### src/rtl/dual_core_mem_arbiter.sv
// dual_core_mem_arbiter: round-robin arbiter sharing one single-port RAM between two cores.
// One owner per access; the RAM lines follow the owner combinationally while in SERVE.
module dual_core_mem_arbiter #(
   parameter int ADDR_W  = 32,
   parameter int DATA_W  = 32,
   parameter int TIMEOUT = 255
) (
   input  logic              i_clk,
   input  logic              i_rst,
   input  logic              i_c0_ren,
   input  logic              i_c0_wen,
   input  logic [ADDR_W-1:0] i_c0_addr,
   input  logic [DATA_W-1:0] i_c0_store,
   output logic              o_c0_wait,
   output logic [DATA_W-1:0] o_c0_load,
   input  logic              i_c1_ren,
   input  logic              i_c1_wen,
   input  logic [ADDR_W-1:0] i_c1_addr,
   input  logic [DATA_W-1:0] i_c1_store,
   output logic              o_c1_wait,
   output logic [DATA_W-1:0] o_c1_load,
   output logic              o_ram_ren,
   output logic              o_ram_wen,
   output logic [ADDR_W-1:0] o_ram_addr,
   output logic [DATA_W-1:0] o_ram_store,
   input  logic [DATA_W-1:0] i_ram_load,
   input  logic [1:0]        i_ram_state,
   output logic              o_grant,
   output logic              o_busy,
   output logic              o_err
);
   localparam int TW = (TIMEOUT < 2) ? 1 : $clog2(TIMEOUT + 1);
   localparam logic [TW-1:0] T_LAST = TW'(TIMEOUT - 1);
   localparam logic [TW-1:0] T_MAX = '1;
   localparam logic [1:0] ST_ACCESS = 2'd2;
   localparam logic [1:0] ST_ERROR = 2'd3;
   typedef enum logic {IDLE, SERVE} state_t;
   state_t r_fsm, w_fsm_nxt;
   logic r_owner, w_owner_nxt, r_last, w_last_nxt;
   logic [TW-1:0] r_tcnt, w_tcnt_nxt;
   logic w_req0, w_req1, w_serve, w_oreq, w_oren, w_owen;
   logic w_acc, w_rerr, w_tout, w_done, w_exit;
   assign w_req0  = i_c0_ren | i_c0_wen;
   assign w_req1  = i_c1_ren | i_c1_wen;
   assign w_serve = (r_fsm == SERVE);
   assign w_oreq  = r_owner ? w_req1 : w_req0;
   assign w_oren  = r_owner ? i_c1_ren : i_c0_ren;
   assign w_owen  = r_owner ? i_c1_wen : i_c0_wen;
   // Exit causes in priority order: ACCESS, ERROR, abort, timeout.
   assign w_acc   = w_serve & (i_ram_state == ST_ACCESS);
   assign w_rerr  = w_serve & (i_ram_state == ST_ERROR);
   assign w_tout  = w_serve & w_oreq & ~w_acc & ~w_rerr & (r_tcnt == T_LAST);
   assign w_done  = w_acc | w_rerr | w_tout;
   assign w_exit  = w_done | (w_serve & ~w_oreq);
   always_ff @(posedge i_clk or posedge i_rst) begin
      if (i_rst) begin
         r_fsm   <= IDLE;
         r_owner <= 1'b0;
         r_last  <= 1'b1;
         r_tcnt  <= '0;
      end else begin
         r_fsm   <= w_fsm_nxt;
         r_owner <= w_owner_nxt;
         r_last  <= w_last_nxt;
         r_tcnt  <= w_tcnt_nxt;
      end
   end
   always_comb begin
      w_fsm_nxt   = r_fsm;
      w_owner_nxt = r_owner;
      w_last_nxt  = r_last;
      w_tcnt_nxt  = r_tcnt;
      if (!w_serve) begin
         if (w_req0 | w_req1) begin
            w_fsm_nxt   = SERVE;
            w_owner_nxt = (w_req0 & w_req1) ? ~r_last : w_req1;
            w_tcnt_nxt  = '0;
         end
      end else if (w_exit) begin
         w_fsm_nxt  = IDLE;
         w_tcnt_nxt = '0;
         w_last_nxt = w_done ? r_owner : r_last;
      end else begin
         w_tcnt_nxt = (r_tcnt == T_MAX) ? r_tcnt : r_tcnt + 1'b1;
      end
   end
   assign o_ram_wen   = w_serve & w_owen;
   assign o_ram_ren   = w_serve & w_oren & ~w_owen;
   assign o_ram_addr  = w_serve ? (r_owner ? i_c1_addr : i_c0_addr) : '0;
   assign o_ram_store = w_serve ? (r_owner ? i_c1_store : i_c0_store) : '0;
   assign o_c0_wait   = w_req0 & ~(w_done & ~r_owner);
   assign o_c1_wait   = w_req1 & ~(w_done & r_owner);
   assign o_c0_load   = (w_acc & ~r_owner) ? i_ram_load : '0;
   assign o_c1_load   = (w_acc & r_owner) ? i_ram_load : '0;
   assign o_grant     = r_owner;
   assign o_busy      = w_serve;
   assign o_err       = w_rerr | w_tout;
endmodule

### config.mk
export PLATFORM = asap7
export DESIGN_NAME = dual_core_mem_arbiter
export DESIGN_NICKNAME = d
export VERILOG_FILES = /design/src/rtl/dual_core_mem_arbiter.sv
export SDC_FILE = /design/constraint.sdc
export NUM_CORES = 1
export LEC_CHECK = 0
export ABC_AREA = 0
export BUFFER_PORTS_ARGS = -buffer_cell BUFx2_ASAP7_75t_R
export CORE_ASPECT_RATIO = 1.25
export CORE_MARGIN = 2
export CORE_UTILIZATION = 35
export CORNER = BC
export DETAILED_ROUTE_END_ITERATION = 16
export GPL_TIMING_DRIVEN = 0
export HOLD_SLACK_MARGIN = 15.0
export PLACE_DENSITY = 0.9
export SYNTH_ARGS = -nofsm -noshare
export SYNTH_HDL_FRONTEND = slang
export SYNTH_SLANG_ARGS = --single-unit
### constraint.sdc
# times in ps, capacitances in fF
create_clock -name i_clk -period 170 [get_ports i_clk]
set_input_delay 8.5 -clock i_clk [delete_from_list [all_inputs] [get_ports i_clk]]
set_output_delay 8.5 -clock i_clk [all_outputs]
set_load 1 [all_outputs]
==> impl_metrics.prom, run 1 <==
# TYPE chip_impl_metric gauge
chip_impl_metric{name="setup_ws_post_layout",unit="ps"} -39.9
chip_impl_metric{name="fin_skew",unit="ps"} 1.18
chip_impl_info{name="layout.cells.most_common",value="BUFx2_ASAP7_75t_R"} 1
chip_impl_metric{name="io-pin-count",unit=""} 303
chip_impl_info{name="timing.critical_path.max_delay_family",value="simple AND/OR/NAND/NOR gates"} 1
chip_impl_metric{name="m4RoutedLength",unit="um"} 365
chip_impl_metric{name="routed_via_density",unit=""} 6.66
chip_impl_metric{name="gpl.final_weighted_congestion",unit=""} 0.593
chip_impl_metric{name="cpPeakStageDelay",unit="ps"} 52
chip_impl_metric{name="drc",unit=""} 0
chip_impl_info{name="yosys_most_used_dff",value="DFFASRHQNx1_ASAP7_75t_R"} 1
chip_impl_metric{name="areaGrowthSynthToFinish",unit="%"} 119
chip_impl_metric{name="initial_cell_density_of_the_core",unit="%"} 36.5
chip_impl_info{name="critical_path.startpoint",value="r_tcnt[3]"} 1
chip_impl_info{name="ctsRootBufferMaster",value="BUFx4_ASAP7_75t_R"} 1
chip_impl_metric{name="detailedPlace.worstSlack",unit="ps"} -29.9
chip_impl_metric{name="placed_cells_incl_taps",unit=""} 774
chip_impl_info{name="timing.critical_path.mode_cell",value="OA21x2_ASAP7_75t_R"} 1
chip_impl_info{name="hold_path.class",value="input port to asynchronous set/reset pin"} 1
chip_impl_metric{name="die_x",unit="um"} 13.2
chip_impl_metric{name="initialDrtViolationCount",unit=""} 95
chip_impl_metric{name="total_congestion_overflow_after_global_routing",unit=""} 0
chip_impl_metric{name="worst_reg2reg_setup_slack",unit="ps"} -28
chip_impl_metric{name="total_power_consumption_of_the_routed_design",unit="mW"} 3.02
chip_impl_metric{name="placement_rows",unit=""} 41
chip_impl_metric{name="tns",unit="ps"} -4098
chip_impl_metric{name="grt_first_pass_wirelength",unit="mm"} 3.36
chip_impl_info{name="failed_checks",value="negative setup slack"} 1
chip_impl_info{name="beginning_of_the_worst_register_to_register_path",value="o_grant"} 1
chip_impl_metric{name="slew_headroom",unit="%"} 84.9
chip_impl_metric{name="worst_ep_required_time",unit="ps"} 162
chip_impl_info{name="synth_area_leaders",value="AND2x2_ASAP7_75t_R, AO21x1_ASAP7_75t_R, DFFASRHQNx1_ASAP7_75t_R, BUFx2_ASAP7_75t_R, OA21x2_ASAP7_75t_R"} 1
chip_impl_metric{name="synthesis.area_per_instance",unit="um^2"} 0.0970
chip_impl_info{name="timing.setup.critical_path_class",value="flop to primary output"} 1
chip_impl_metric{name="antennaDiodeCount",unit=""} 0
chip_impl_metric{name="yosys_warnings",unit=""} 1
chip_impl_metric{name="synth_largest_type_area_fraction",unit="%"} 46.5
chip_impl_metric{name="power.static_leakage",unit="nW"} 68.8
chip_impl_metric{name="timing.final.setup_violations",unit=""} 142
chip_impl_metric{name="yosysUniqueCellTypes",unit=""} 33
chip_impl_metric{name="post_dp_cell_area",unit="um^2"} 61.7
chip_impl_metric{name="grt_total_usage",unit="%"} 13.3
chip_impl_metric{name="cp.arrival",unit="ps"} 201
chip_impl_info{name="setup_repair_after_global_routing_missed_its_margin",value="yes"} 1
chip_impl_metric{name="grt_start_max_net_pins",unit=""} 11
chip_impl_metric{name="firstDrtPassIters",unit=""} 3
chip_impl_info{name="cp-start-kind",value="flop"} 1
chip_impl_metric{name="post-route-util",unit="%"} 80.1
chip_impl_metric{name="via_count_of_the_first_global_routing_pass",unit=""} 5258
chip_impl_metric{name="drive_above_1_share",unit="%"} 82.0
chip_impl_metric{name="number_of_max_cap_violations",unit=""} 0
chip_impl_info{name="synth_top_area_cell",value="AND2x2_ASAP7_75t_R"} 1
chip_impl_metric{name="post_dp_hpwl",unit="mm"} 1.70
chip_impl_metric{name="layout.cells.non_filler",unit=""} 828
chip_impl_metric{name="finalHoldViolCount",unit=""} 0
chip_impl_metric{name="max_clock_freq",unit="GHz"} 4.77
chip_impl_metric{name="ys_seq_elements",unit=""} 11
chip_impl_metric{name="synth_seq_area_share",unit="%"} 11.3
chip_impl_metric{name="finish.instance_area",unit="um^2"} 80.9
chip_impl_metric{name="routed_wire_length_per_instance",unit="um"} 2.96
chip_impl_metric{name="filler_cell_count",unit=""} 420
chip_impl_metric{name="cts_htree_levels",unit=""} 1
chip_impl_metric{name="route.antenna.remaining_nets",unit=""} 0
chip_impl_metric{name="clk_transition_reported_paths",unit="ps"} 12
chip_impl_info{name="layout.cells.most_common_list",value="BUFx2_ASAP7_75t_R, AND2x2_ASAP7_75t_R, BUFx6f_ASAP7_75t_R"} 1
chip_impl_info{name="critical_path.slowest_cell",value="DFFASRHQNx1_ASAP7_75t_R"} 1
chip_impl_metric{name="io_buf_count",unit=""} 302
chip_impl_metric{name="core",unit="um^2"} 101
chip_impl_metric{name="detailroute.via_count",unit=""} 5518
chip_impl_info{name="outcome",value="complete, but fails checks"} 1
chip_impl_metric{name="synthArstFlopShare",unit="%"} 100
chip_impl_info{name="path_cells",value="OR3x1 > OR4x2 > OA21x2 > OA21x2 > BUFx3"} 1
chip_impl_metric{name="critPathBufInv",unit=""} 1
chip_impl_info{name="critical_path_end_type",value="primary output"} 1
chip_impl_metric{name="final_max_slew_viol_count",unit=""} 0
chip_impl_metric{name="clkLatencyLatePin",unit="ps"} 36
chip_impl_metric{name="synthesis.instances",unit=""} 380
chip_impl_metric{name="dr_wl_m3",unit="mm"} 1.17
chip_impl_metric{name="synth.cell_area",unit="um^2"} 36.9
chip_impl_metric{name="min_period",unit="ps"} 210
chip_impl_metric{name="layout_worst_path_cycle_share",unit="%"} 123
chip_impl_metric{name="wirelength",unit="mm"} 2.45
chip_impl_metric{name="vdd_drop_max",unit="uV"} 17500
chip_impl_metric{name="power_per_cell_area",unit="nW/um^2"} 37400
chip_impl_metric{name="hold-worst-slack",unit="ps"} 21.5
chip_impl_metric{name="drt-m2-wl",unit="um"} 625
chip_impl_metric{name="cts_inserted_buffers",unit=""} 3
chip_impl_metric{name="die-height",unit="um"} 15.5
chip_impl_metric{name="ctsLongestPathBuffers",unit=""} 2
chip_impl_metric{name="crit_path_max_fanout",unit=""} 5
chip_impl_metric{name="final_nets",unit=""} 915
chip_impl_metric{name="tightestPinTransition",unit="ps"} 48.2
chip_impl_metric{name="cts.sinks",unit=""} 11
chip_impl_info{name="cts_tree",value="done"} 1
chip_impl_metric{name="design.die.area",unit="um^2"} 204
[cells by family (layout without fill, tap and decap cells)]
kind of cell / count (synthesis) / after routing / synth area share, %
compound gates: 92 / 92 / 24.4
xor+xnor: 1 / 1 / 0.435
buf+inv: 46 / 402 / 8.19
flops: 11 / 11 / 11.3
other cells: 1 / 11 / 0.119
simple gates: 229 / 229 / 55.6
[layout make-up]
cell class | count | area [um^2] | area share (%)
well taps | 82 | 2.39 | 2.96
clock buffers | 4 | 0.379 | 0.469
inverters | 15 | 0.773 | 0.955
flip-flops and latches | 11 | 4.17 | 5.16
tie cells | 11 | 0.481 | 0.595
multi-input cells | 322 | 35.0 | 43.2
repair buffers | 355 | 33.6 | 41.6
plain buffers | 28 | 4.11 | 5.08
[state kept, by name, indices dropped and copies added, names as in the netlist]
register	count
r_tcnt	8
o_busy	1
o_grant	1
r_last	1
[layer usage]
| layer | global-route usage (%) | share of wire (%) | vias up |
|---|---|---|---|
| M1 | - | - | 1955 |
| M2 | 21.6 | 26 | 2731 |
| M3 | 28.1 | 48 | 616 |
| M4 | 6.83 | 15 | 216 |
| M5 | 8.78 | 12 | 0 |
| M6 | 0 | 0 | 0 |
| M7 | 0 | 0 | - |
[cell usage after synthesis (all sizes together) (3+ instances only)]
master / n
AND2: 196
AND3: 6
AND4: 3
AO21: 68
AO32: 4
BUF: 31
DFFASRHQN: 11
INV: 15
NAND2: 4
NOR2: 3
NOR3: 3
OA21: 8
OA211: 3
OR2: 4
OR3: 4
OR4: 3
[final timing paths]
check	endpoint	depth (start not counted)
setup reg to reg	r_tcnt[1]	6
hold reg to reg	r_last	2
hold / removal	r_last	6
min in group i_clk	o_busy	4
max in group asynchronous	r_tcnt[0]	7
setup / recovery	o_c0_wait	5
[worst register-to-register path: stages, from the launching register on]
cell and delay [ps]:
DFFASRHQNx1_ASAP7_75t_R 48, BUFx3_ASAP7_75t_R 25, BUFx3_ASAP7_75t_R 17, AOI211x1_ASAP7_75t_R 17
BUFx3_ASAP7_75t_R 22, AO32x2_ASAP7_75t_R 33, OA211x2_ASAP7_75t_R 30
[power breakdown]
| group | total (mW) | switching (mW) | internal, mW |
|---|---|---|---|
| sequential | 0.119 | 0.0190 | 0.0997 |
| clock | 0.0841 | 0.0346 | 0.0496 |
| combinational | 2.82 | 1.06 | 1.76 |
| total | 3.02 | 1.11 | 1.91 |
[what timing repair did]
| action | CTS | global route |
|---|---|---|
| cloned | 14 | 0 |
| setup endpoints to repair | 143 | 144 |
| resized for setup | 390 | 19 |
| hold endpoints to repair | 13 | 0 |
| hold buffers | 8 | 0 |
| setup buffers | 21 | 11 |
| pin swaps | 78 | 23 |
Power figures use the tool's default switching activity.
==> inputs of run 2 (changes only) <==
--- a/config.mk
+++ b/config.mk
@@ -5,16 +5,16 @@
 export SDC_FILE = /design/constraint.sdc
 export NUM_CORES = 1
 export LEC_CHECK = 0
-export ABC_AREA = 0
+export ABC_AREA = 1
 export BUFFER_PORTS_ARGS = -buffer_cell BUFx2_ASAP7_75t_R
 export CORE_ASPECT_RATIO = 1.25
 export CORE_MARGIN = 2
-export CORE_UTILIZATION = 35
+export CORE_UTILIZATION = 33
 export CORNER = BC
 export DETAILED_ROUTE_END_ITERATION = 16
 export GPL_TIMING_DRIVEN = 0
 export HOLD_SLACK_MARGIN = 15.0
-export PLACE_DENSITY = 0.9
+export PLACE_DENSITY = 0.88
 export SYNTH_ARGS = -nofsm -noshare
 export SYNTH_HDL_FRONTEND = slang
 export SYNTH_SLANG_ARGS = --single-unit
==> run 2 against run 1 <==
  * The flow still finishes with violations (negative setup slack)
  * Count of clock-buffer cells in the layout stayed put
  * First-iteration DRC count is 24% lower
  * Highest routed layer unchanged
  * Clock skew is 0.24 ps higher
  * Critical path type unchanged
  * Sequential share of layout area is 0.35 points higher
  * Largest cell class unchanged
  * Via count is 7.2% lower
  * Fmax is 3.3% lower
==> impl_metrics.prom, run 2 <==
# TYPE chip_impl_metric gauge
chip_impl_info{name="outcome",value="complete, but fails checks"} 1
chip_impl_info{name="failed_checks",value="negative setup slack"} 1
chip_impl_metric{name="ys_seq_elements",unit=""} 11
chip_impl_metric{name="fin_skew",unit="ps"} 1.42
chip_impl_metric{name="synthesis.instances",unit=""} 326
chip_impl_metric{name="cts_htree_levels",unit=""} 1
chip_impl_metric{name="placement_rows",unit=""} 41
chip_impl_info{name="timing.setup.critical_path_class",value="flop to primary output"} 1
chip_impl_metric{name="synth_seq_area_share",unit="%"} 12.4
chip_impl_metric{name="routed_wire_length_per_instance",unit="um"} 2.85
chip_impl_metric{name="wirelength",unit="mm"} 2.22
chip_impl_metric{name="power.share.combinational",unit="%"} 93.6
chip_impl_info{name="ctsRootBufferMaster",value="BUFx4_ASAP7_75t_R"} 1
chip_impl_metric{name="final_nets",unit=""} 868
chip_impl_metric{name="cp.arrival",unit="ps"} 209
chip_impl_info{name="yosys_most_used_dff",value="DFFASRHQNx1_ASAP7_75t_R"} 1
chip_impl_metric{name="antennaDiodeCount",unit=""} 0
chip_impl_metric{name="cts_inserted_buffers",unit=""} 3
chip_impl_metric{name="setup_ws_post_layout",unit="ps"} -47.1
chip_impl_info{name="synth_top_area_cell",value="OA21x2_ASAP7_75t_R"} 1
chip_impl_metric{name="power_report.internal_total",unit="mW"} 1.98
chip_impl_metric{name="tightestPinTransition",unit="ps"} 44.4
chip_impl_info{name="cp-start-kind",value="flop"} 1
chip_impl_metric{name="switching_power",unit="mW"} 1.14
chip_impl_metric{name="initialDrtViolationCount",unit=""} 72
chip_impl_metric{name="placed_cells_incl_taps",unit=""} 720
chip_impl_metric{name="clkLatencyLatePin",unit="ps"} 37
chip_impl_metric{name="core",unit="um^2"} 99.2
chip_impl_metric{name="yosysUniqueCellTypes",unit=""} 22
chip_impl_metric{name="die-height",unit="um"} 15.3
chip_impl_metric{name="areaGrowthSynthToFinish",unit="%"} 125
chip_impl_metric{name="synthArstFlopShare",unit="%"} 100
chip_impl_metric{name="firstDrtPassIters",unit=""} 2
chip_impl_metric{name="detailroute.via_count",unit=""} 5121
chip_impl_metric{name="route.antenna.remaining_nets",unit=""} 0
chip_impl_metric{name="initial_cell_density_of_the_core",unit="%"} 33.9
chip_impl_metric{name="multi_input_area",unit="um^2"} 29.7
chip_impl_metric{name="layout.cells.non_filler",unit=""} 781
chip_impl_metric{name="p_sw_share",unit="%"} 36.5
chip_impl_metric{name="layout_worst_path_cycle_share",unit="%"} 128
chip_impl_metric{name="number_of_max_cap_violations",unit=""} 0
chip_impl_info{name="setup_repair_after_global_routing_missed_its_margin",value="yes"} 1
chip_impl_metric{name="grt_first_pass_wirelength",unit="mm"} 2.94
chip_impl_metric{name="total_congestion_overflow_after_global_routing",unit=""} 0
chip_impl_metric{name="largest_register_ff_count",unit=""} 8
chip_impl_info{name="critical_path.startpoint",value="o_busy"} 1
chip_impl_info{name="synth_area_leaders",value="OA21x2_ASAP7_75t_R, AND2x2_ASAP7_75t_R, DFFASRHQNx1_ASAP7_75t_R, BUFx2_ASAP7_75t_R, NAND2x1_ASAP7_75t_R"} 1
chip_impl_metric{name="grt_total_usage",unit="%"} 12.0
chip_impl_metric{name="min_period",unit="ps"} 217
chip_impl_metric{name="worst_ep_required_time",unit="ps"} 162
chip_impl_info{name="layout.cells.most_common_list",value="BUFx2_ASAP7_75t_R, OA21x2_ASAP7_75t_R, BUFx3_ASAP7_75t_R"} 1
chip_impl_metric{name="routed_via_density",unit=""} 6.56
chip_impl_metric{name="post-route-util",unit="%"} 76.3
chip_impl_metric{name="final_max_slew_viol_count",unit=""} 0
chip_impl_metric{name="power.static_leakage",unit="nW"} 58.2
chip_impl_metric{name="drc",unit=""} 0
chip_impl_info{name="most_frequent_cell_after_synthesis",value="OA21x2_ASAP7_75t_R"} 1
chip_impl_info{name="beginning_of_the_worst_register_to_register_path",value="r_tcnt[4]"} 1
chip_impl_info{name="critical_path_end_type",value="primary output"} 1
chip_impl_metric{name="cts.sinks",unit=""} 11
chip_impl_metric{name="proportion_of_power_drawn_by_the_clock_network",unit="%"} 2.7
chip_impl_metric{name="drive_above_1_share",unit="%"} 87.1
chip_impl_metric{name="crit_path_max_fanout",unit=""} 8
chip_impl_metric{name="filler_cell_count",unit=""} 425
chip_impl_metric{name="clk_transition_reported_paths",unit="ps"} 12
chip_impl_metric{name="area.sequential",unit="um^2"} 4.17
chip_impl_metric{name="synth_largest_type_area_fraction",unit="%"} 38.8
chip_impl_info{name="cts_tree",value="done"} 1
chip_impl_metric{name="timing.final.setup_violations",unit=""} 140
chip_impl_metric{name="design.die.area",unit="um^2"} 199
chip_impl_metric{name="via_count_of_the_first_global_routing_pass",unit=""} 4865
chip_impl_info{name="most_frequent_cells_after_synthesis",value="OA21x2_ASAP7_75t_R, AND2x2_ASAP7_75t_R, BUFx2_ASAP7_75t_R"} 1
chip_impl_metric{name="max_clock_freq",unit="GHz"} 4.61
chip_impl_info{name="top_register",value="r_tcnt"} 1
chip_impl_metric{name="io-pin-count",unit=""} 303
chip_impl_metric{name="post_dp_hpwl",unit="mm"} 1.63
chip_impl_info{name="hold_path.class",value="input port to asynchronous set/reset pin"} 1
chip_impl_info{name="layout.cells.most_common",value="BUFx2_ASAP7_75t_R"} 1
chip_impl_metric{name="yosys_warnings",unit=""} 1
chip_impl_metric{name="ctsLongestPathBuffers",unit=""} 2
chip_impl_metric{name="finalHoldViolCount",unit=""} 0
chip_impl_metric{name="io_buf_count",unit=""} 302
chip_impl_metric{name="slew_headroom",unit="%"} 86.1
chip_impl_metric{name="vdd_drop_max",unit="uV"} 14100
chip_impl_metric{name="die_x",unit="um"} 13.0
chip_impl_metric{name="gpl.final_weighted_congestion",unit=""} 0.570
chip_impl_metric{name="power_per_cell_area",unit="nW/um^2"} 41200
chip_impl_metric{name="synth.cell_area",unit="um^2"} 33.6
chip_impl_metric{name="pwr-share-seq",unit="%"} 3.7
chip_impl_metric{name="synthesis.area_per_instance",unit="um^2"} 0.103
chip_impl_metric{name="grt_start_max_net_pins",unit=""} 11
[run 2: changes by cell type after synthesis, moves of 4 or more]
cell	change
AND2x2_ASAP7_75t_R	-125
AND3x1_ASAP7_75t_R	-4
AO21x1_ASAP7_75t_R	-63
NAND2x1_ASAP7_75t_R	+15
NAND3x1_ASAP7_75t_R	+5
NOR2x1_ASAP7_75t_R	+9
OA21x2_ASAP7_75t_R	+120
OAI21x1_ASAP7_75t_R	+7
OR3x1_ASAP7_75t_R	-4
XOR2x2_ASAP7_75t_R	+4
[run 2: worst paths after layout]
| path | to | slack (ps) | cells after the start |
|---|---|---|---|
| max reg2reg | r_tcnt[6] | -23 | 8 |
| min reg2reg | r_last | 40 | 1 |
| min in group i_clk | o_grant | 22 | 5 |
| min | r_last | 21 | 6 |
| max | o_c0_load[16] | -47 | 8 |
| max in group asynchronous | r_tcnt[1] | 113 | 7 |
[run 2: power by group through the flow]
stage | Sequential (mW) | Clock, mW | Combinational (mW)
after global placement | 0.125 | 0 | 2.04
after global routing | 0.116 | 0.0883 | 3.00
after floorplan | 0.123 | 0 | 1.40
after detailed placement | 0.126 | 0 | 2.07
final | 0.115 | 0.0848 | 2.92
after CTS | 0.118 | 0.0829 | 2.79
[run 2: logic make-up (layout without fill, tap and decap cells)]
logic type,Yosys count,count (layout),synth area share [%]
other,1,11,0.130
buffers and inverters,49,412,9.28
AO/OA/AOI/OAI,147,147,45.0
AND/OR/NAND/NOR,114,114,31.3
flip-flops,11,11,12.4
XOR/XNOR,4,4,1.91
[run 2: timing repair]
item                                    4_1_cts  5_1_grt
hold buffers                                  8        0
setup buffers                                31        9
gates cloned                                 11        2
endpoints found under the setup margin      142      144
resized for setup                           279       67
hold endpoints to repair                     13        0
pin swaps                                    21       17
[run 2: layer usage]
metal,GRT usage [%],wire length (um),vias up
M6,0,0,0
M1,-,-,1825
M4,7.22,357,195
M5,7.00,254,0
M7,0,0,-
M3,24.5,995,565
M2,20.0,616,2536
[run 2: final cells by class]
cell class	count	area share [%]
Multi-Input combinational cell	265	39.3
Sequential cell	11	5.51
Clock buffer	4	0.501
Buffer	27	5.59
Inverter	21	1.44
Timing Repair Buffer	360	43.9
Tap cell	82	3.16
Tie cell	11	0.636
[run 2: through the flow]
step	hold WS, ps	area [um^2]	TNS [ps]	worst slack (ps)	power [mW]
2_1_floorplan	8.53	34.3	-159	-21.4	1.52
3_3_place_gp	24.8	58.7	-2521	-37.8	2.17
3_5_place_dp	25.3	58.7	-2598	-39.4	2.19
4_1_cts	20.5	71.7	-4348	-41.7	2.99
5_1_grt	22.5	75.7	-5476	-52.1	3.21
6_report	21.4	75.7	-4817	-47.1	3.12
[run 2: worst max-delay path: stages, from the launching register on]
cell                     delay, ps
DFFASRHQNx1_ASAP7_75t_R         46
INVx2_ASAP7_75t_R               13
AND2x4_ASAP7_75t_R              16
INVx3_ASAP7_75t_R                5
OR2x6_ASAP7_75t_R               20
NOR2x2_ASAP7_75t_R              19
BUFx6f_ASAP7_75t_R              20
AND2x2_ASAP7_75t_R              15
BUFx3_ASAP7_75t_R               12
==> inputs of run 3 (changes only) <==
--- a/config.mk
+++ b/config.mk
@@ -18,3 +18,4 @@
 export SYNTH_ARGS = -nofsm -noshare
 export SYNTH_HDL_FRONTEND = slang
 export SYNTH_SLANG_ARGS = --single-unit
+export TNS_END_PERCENT = 10
==> run 3 against run 2 <==
  * The run still ends with negative setup slack unresolved
  * Sequential share of layout area up 0.83 points
  * Clock skew up 0.060 ps
  * First-iteration DRC count down 38%
  * Hold slack worse by 2.1 ps
  * Count of clock-buffer cells in the layout unchanged
  * Final area down 13%
  * Clock power down 2.5%
  * Critical path type unchanged
  * Highest routed layer unchanged
==> impl_metrics.prom, run 3 (synthesis results as in run 2) <==
# TYPE chip_impl_metric gauge
chip_impl_info{name="hold_path.class",value="input port to flop"} 1
chip_impl_metric{name="final_nets",unit=""} 830
chip_impl_metric{name="power.share.combinational",unit="%"} 92.1
chip_impl_metric{name="total_congestion_overflow_after_global_routing",unit=""} 0
chip_impl_metric{name="areaGrowthSynthToFinish",unit="%"} 95.6
chip_impl_metric{name="gpl.final_weighted_congestion",unit=""} 0.583
chip_impl_metric{name="initialDrtViolationCount",unit=""} 45
chip_impl_metric{name="timing.final.setup_violations",unit=""} 142
chip_impl_metric{name="power_per_cell_area",unit="nW/um^2"} 38400
chip_impl_metric{name="power.static_leakage",unit="nW"} 45.6
chip_impl_metric{name="pwr-share-seq",unit="%"} 4.7
chip_impl_metric{name="grt_total_usage",unit="%"} 10.9
chip_impl_metric{name="clk_transition_reported_paths",unit="ps"} 12
chip_impl_info{name="min_from",value="i_ram_state[1]"} 1
chip_impl_info{name="beginning_of_the_worst_register_to_register_path",value="o_grant"} 1
chip_impl_metric{name="antennaDiodeCount",unit=""} 0
chip_impl_metric{name="route.antenna.remaining_nets",unit=""} 0
chip_impl_metric{name="hold-worst-slack",unit="ps"} 19.2
chip_impl_metric{name="wirelength",unit="mm"} 2.00
chip_impl_metric{name="total_power_consumption_of_the_routed_design",unit="mW"} 2.53
chip_impl_metric{name="design.die.area",unit="um^2"} 199
chip_impl_metric{name="cts.sinks",unit=""} 11
chip_impl_metric{name="post-route-util",unit="%"} 66.3
chip_impl_metric{name="drt-m2-wl",unit="um"} 577
chip_impl_metric{name="io-pin-count",unit=""} 303
chip_impl_metric{name="filler_cell_count",unit=""} 456
chip_impl_metric{name="drc",unit=""} 0
chip_impl_metric{name="detailedPlace.worstSlack",unit="ps"} -39.6
chip_impl_metric{name="firstDrtPassIters",unit=""} 3
chip_impl_metric{name="grt_start_max_net_pins",unit=""} 11
chip_impl_metric{name="detailroute.via_count",unit=""} 4635
chip_impl_metric{name="largest_register_ff_count",unit=""} 8
chip_impl_metric{name="placement_rows",unit=""} 41
chip_impl_metric{name="initial_cell_density_of_the_core",unit="%"} 33.9
chip_impl_metric{name="m4RoutedLength",unit="um"} 307
chip_impl_info{name="layout.cells.most_common_list",value="BUFx2_ASAP7_75t_R, OA21x2_ASAP7_75t_R, BUFx3_ASAP7_75t_R"} 1
chip_impl_info{name="setup_repair_after_global_routing_missed_its_margin",value="yes"} 1
chip_impl_info{name="timing.setup.critical_path_class",value="flop to primary output"} 1
chip_impl_metric{name="vdd_drop_max",unit="uV"} 12500
chip_impl_metric{name="slew_headroom",unit="%"} 77.3
chip_impl_metric{name="via_count_of_the_first_global_routing_pass",unit=""} 4481
chip_impl_metric{name="fin_skew",unit="ps"} 1.48
chip_impl_metric{name="crit_path_max_fanout",unit=""} 8
chip_impl_metric{name="p_sw_share",unit="%"} 39.2
chip_impl_info{name="failed_checks",value="negative setup slack"} 1
chip_impl_info{name="critical_path.startpoint",value="o_busy"} 1
chip_impl_metric{name="tightestPinTransition",unit="ps"} 72.5
chip_impl_metric{name="proportion_of_power_drawn_by_the_clock_network",unit="%"} 3.3
chip_impl_metric{name="die_x",unit="um"} 13.0
chip_impl_metric{name="max_clock_freq",unit="GHz"} 4.65
chip_impl_metric{name="clkLatencyLatePin",unit="ps"} 36
chip_impl_metric{name="power_report.internal_total",unit="mW"} 1.54
chip_impl_metric{name="routed_via_density",unit=""} 6.24
chip_impl_metric{name="cts_htree_levels",unit=""} 1
chip_impl_metric{name="ctsLongestPathBuffers",unit=""} 2
chip_impl_metric{name="switching_power",unit="mW"} 0.991
chip_impl_metric{name="layout_worst_path_cycle_share",unit="%"} 126
chip_impl_metric{name="io_buf_count",unit=""} 302
chip_impl_metric{name="post_dp_cell_area",unit="um^2"} 58.5
chip_impl_metric{name="multi_input_area",unit="um^2"} 27.8
chip_impl_metric{name="setup_ws_post_layout",unit="ps"} -44.8
chip_impl_info{name="top_register",value="r_tcnt"} 1
chip_impl_metric{name="drive_above_1_share",unit="%"} 85.3
chip_impl_metric{name="core",unit="um^2"} 99.2
chip_impl_metric{name="routed_wire_length_per_instance",unit="um"} 2.69
chip_impl_metric{name="post_dp_hpwl",unit="mm"} 1.62
chip_impl_info{name="layout.cells.most_common",value="BUFx2_ASAP7_75t_R"} 1
chip_impl_metric{name="cp.arrival",unit="ps"} 206
chip_impl_metric{name="die-height",unit="um"} 15.3
chip_impl_info{name="cts_tree",value="done"} 1
chip_impl_metric{name="worst_ep_required_time",unit="ps"} 162
chip_impl_metric{name="dr_wl_m3",unit="um"} 883
chip_impl_metric{name="cts_inserted_buffers",unit=""} 3
chip_impl_metric{name="min_period",unit="ps"} 215
chip_impl_metric{name="number_of_max_cap_violations",unit=""} 0
chip_impl_metric{name="area.sequential",unit="um^2"} 4.17
chip_impl_metric{name="finish.instance_area",unit="um^2"} 65.8
chip_impl_info{name="outcome",value="complete, but fails checks"} 1
chip_impl_metric{name="finalHoldViolCount",unit=""} 0
chip_impl_info{name="cp-start-kind",value="flop"} 1
chip_impl_info{name="ctsRootBufferMaster",value="BUFx4_ASAP7_75t_R"} 1
chip_impl_metric{name="final_max_slew_viol_count",unit=""} 0
chip_impl_metric{name="grt_first_pass_wirelength",unit="mm"} 2.71
chip_impl_info{name="critical_path_end_type",value="primary output"} 1
-- run 3: changes by cell type in the layout (fill, tap and decap cells not counted), sizes merged --
cell / change
BUF: -38
-- run 3: area by class of cell --
type                            count  area share (%)
Buffer                             28            5.08
Sequential cell                    11            6.34
Timing Repair Buffer              321            39.7
Clock buffer                        4           0.576
Multi-Input combinational cell    265            42.3
Inverter                           21            1.62
Tie cell                           11           0.731
Tap cell                           82            3.63
-- run 3: final timing paths --
| path | cells after the start | to | slack (ps) |
|---|---|---|---|
| setup reg to reg | 8 | r_tcnt[0] | -34 |
| min in group asynchronous | 6 | r_last | 22 |
| setup / recovery | 8 | o_c0_load[28] | -45 |
| max in group asynchronous | 7 | r_tcnt[2] | 112 |
| hold / removal | 6 | r_last | 19 |
| hold reg to reg | 1 | r_last | 40 |
-- run 3: through the flow --
| step | std cells | TNS [ps] |
|---|---|---|
| 3_5_place_dp | 720 | -2953 |
| 6_report | 743 | -4401 |
| 5_1_grt | 743 | -5110 |
| 2_1_floorplan | 336 | -339 |
| 4_1_cts | 743 | -4216 |
| 3_3_place_gp | 720 | -2910 |
-- run 3: repair_timing --
| item | in CTS | in global routing |
|---|---|---|
| hold endpoints to repair | 13 | 0 |
| hold buffers | 8 | 0 |
| pin swaps | 5 | 5 |
| resized for setup | 143 | 29 |
| setup buffers | 7 | 0 |
| gates cloned | 4 | 0 |
| endpoints found under the setup margin | 142 | 142 |
-- run 3: power by group through the flow --
| stage | clock network (mW) | logic (mW) | registers [mW] |
|---|---|---|---|
| floorplan | 0 | 1.39 | 0.123 |
| detailed placement | 0 | 2.05 | 0.126 |
| global placement | 0 | 2.03 | 0.125 |
| CTS | 0.0826 | 2.29 | 0.118 |
| global route | 0.0860 | 2.42 | 0.119 |
| finish | 0.0827 | 2.33 | 0.118 |
-- run 3: routing by layer --
metal / GRT usage (%) / vias to the layer above / share of wire, %
M7: 0 / - / 0
M5: 6.96 / 0 / 12
M4: 6.04 / 169 / 15
M2: 19.0 / 2266 / 29
M3: 21.8 / 451 / 44
M1: - / 1749 / -
M6: 0 / 0 / 0
-- run 3: worst max-delay path: stages, from the launching register on --
cell and delay, ps:
DFFASRHQNx1_ASAP7_75t_R 46, INVx2_ASAP7_75t_R 13, AND2x4_ASAP7_75t_R 16, INVx3_ASAP7_75t_R 5, OR2x6_ASAP7_75t_R 20, NOR2x2_ASAP7_75t_R 20, BUFx6f_ASAP7_75t_R 20, AND2x4_ASAP7_75t_R 14
BUFx6f_ASAP7_75t_R 11
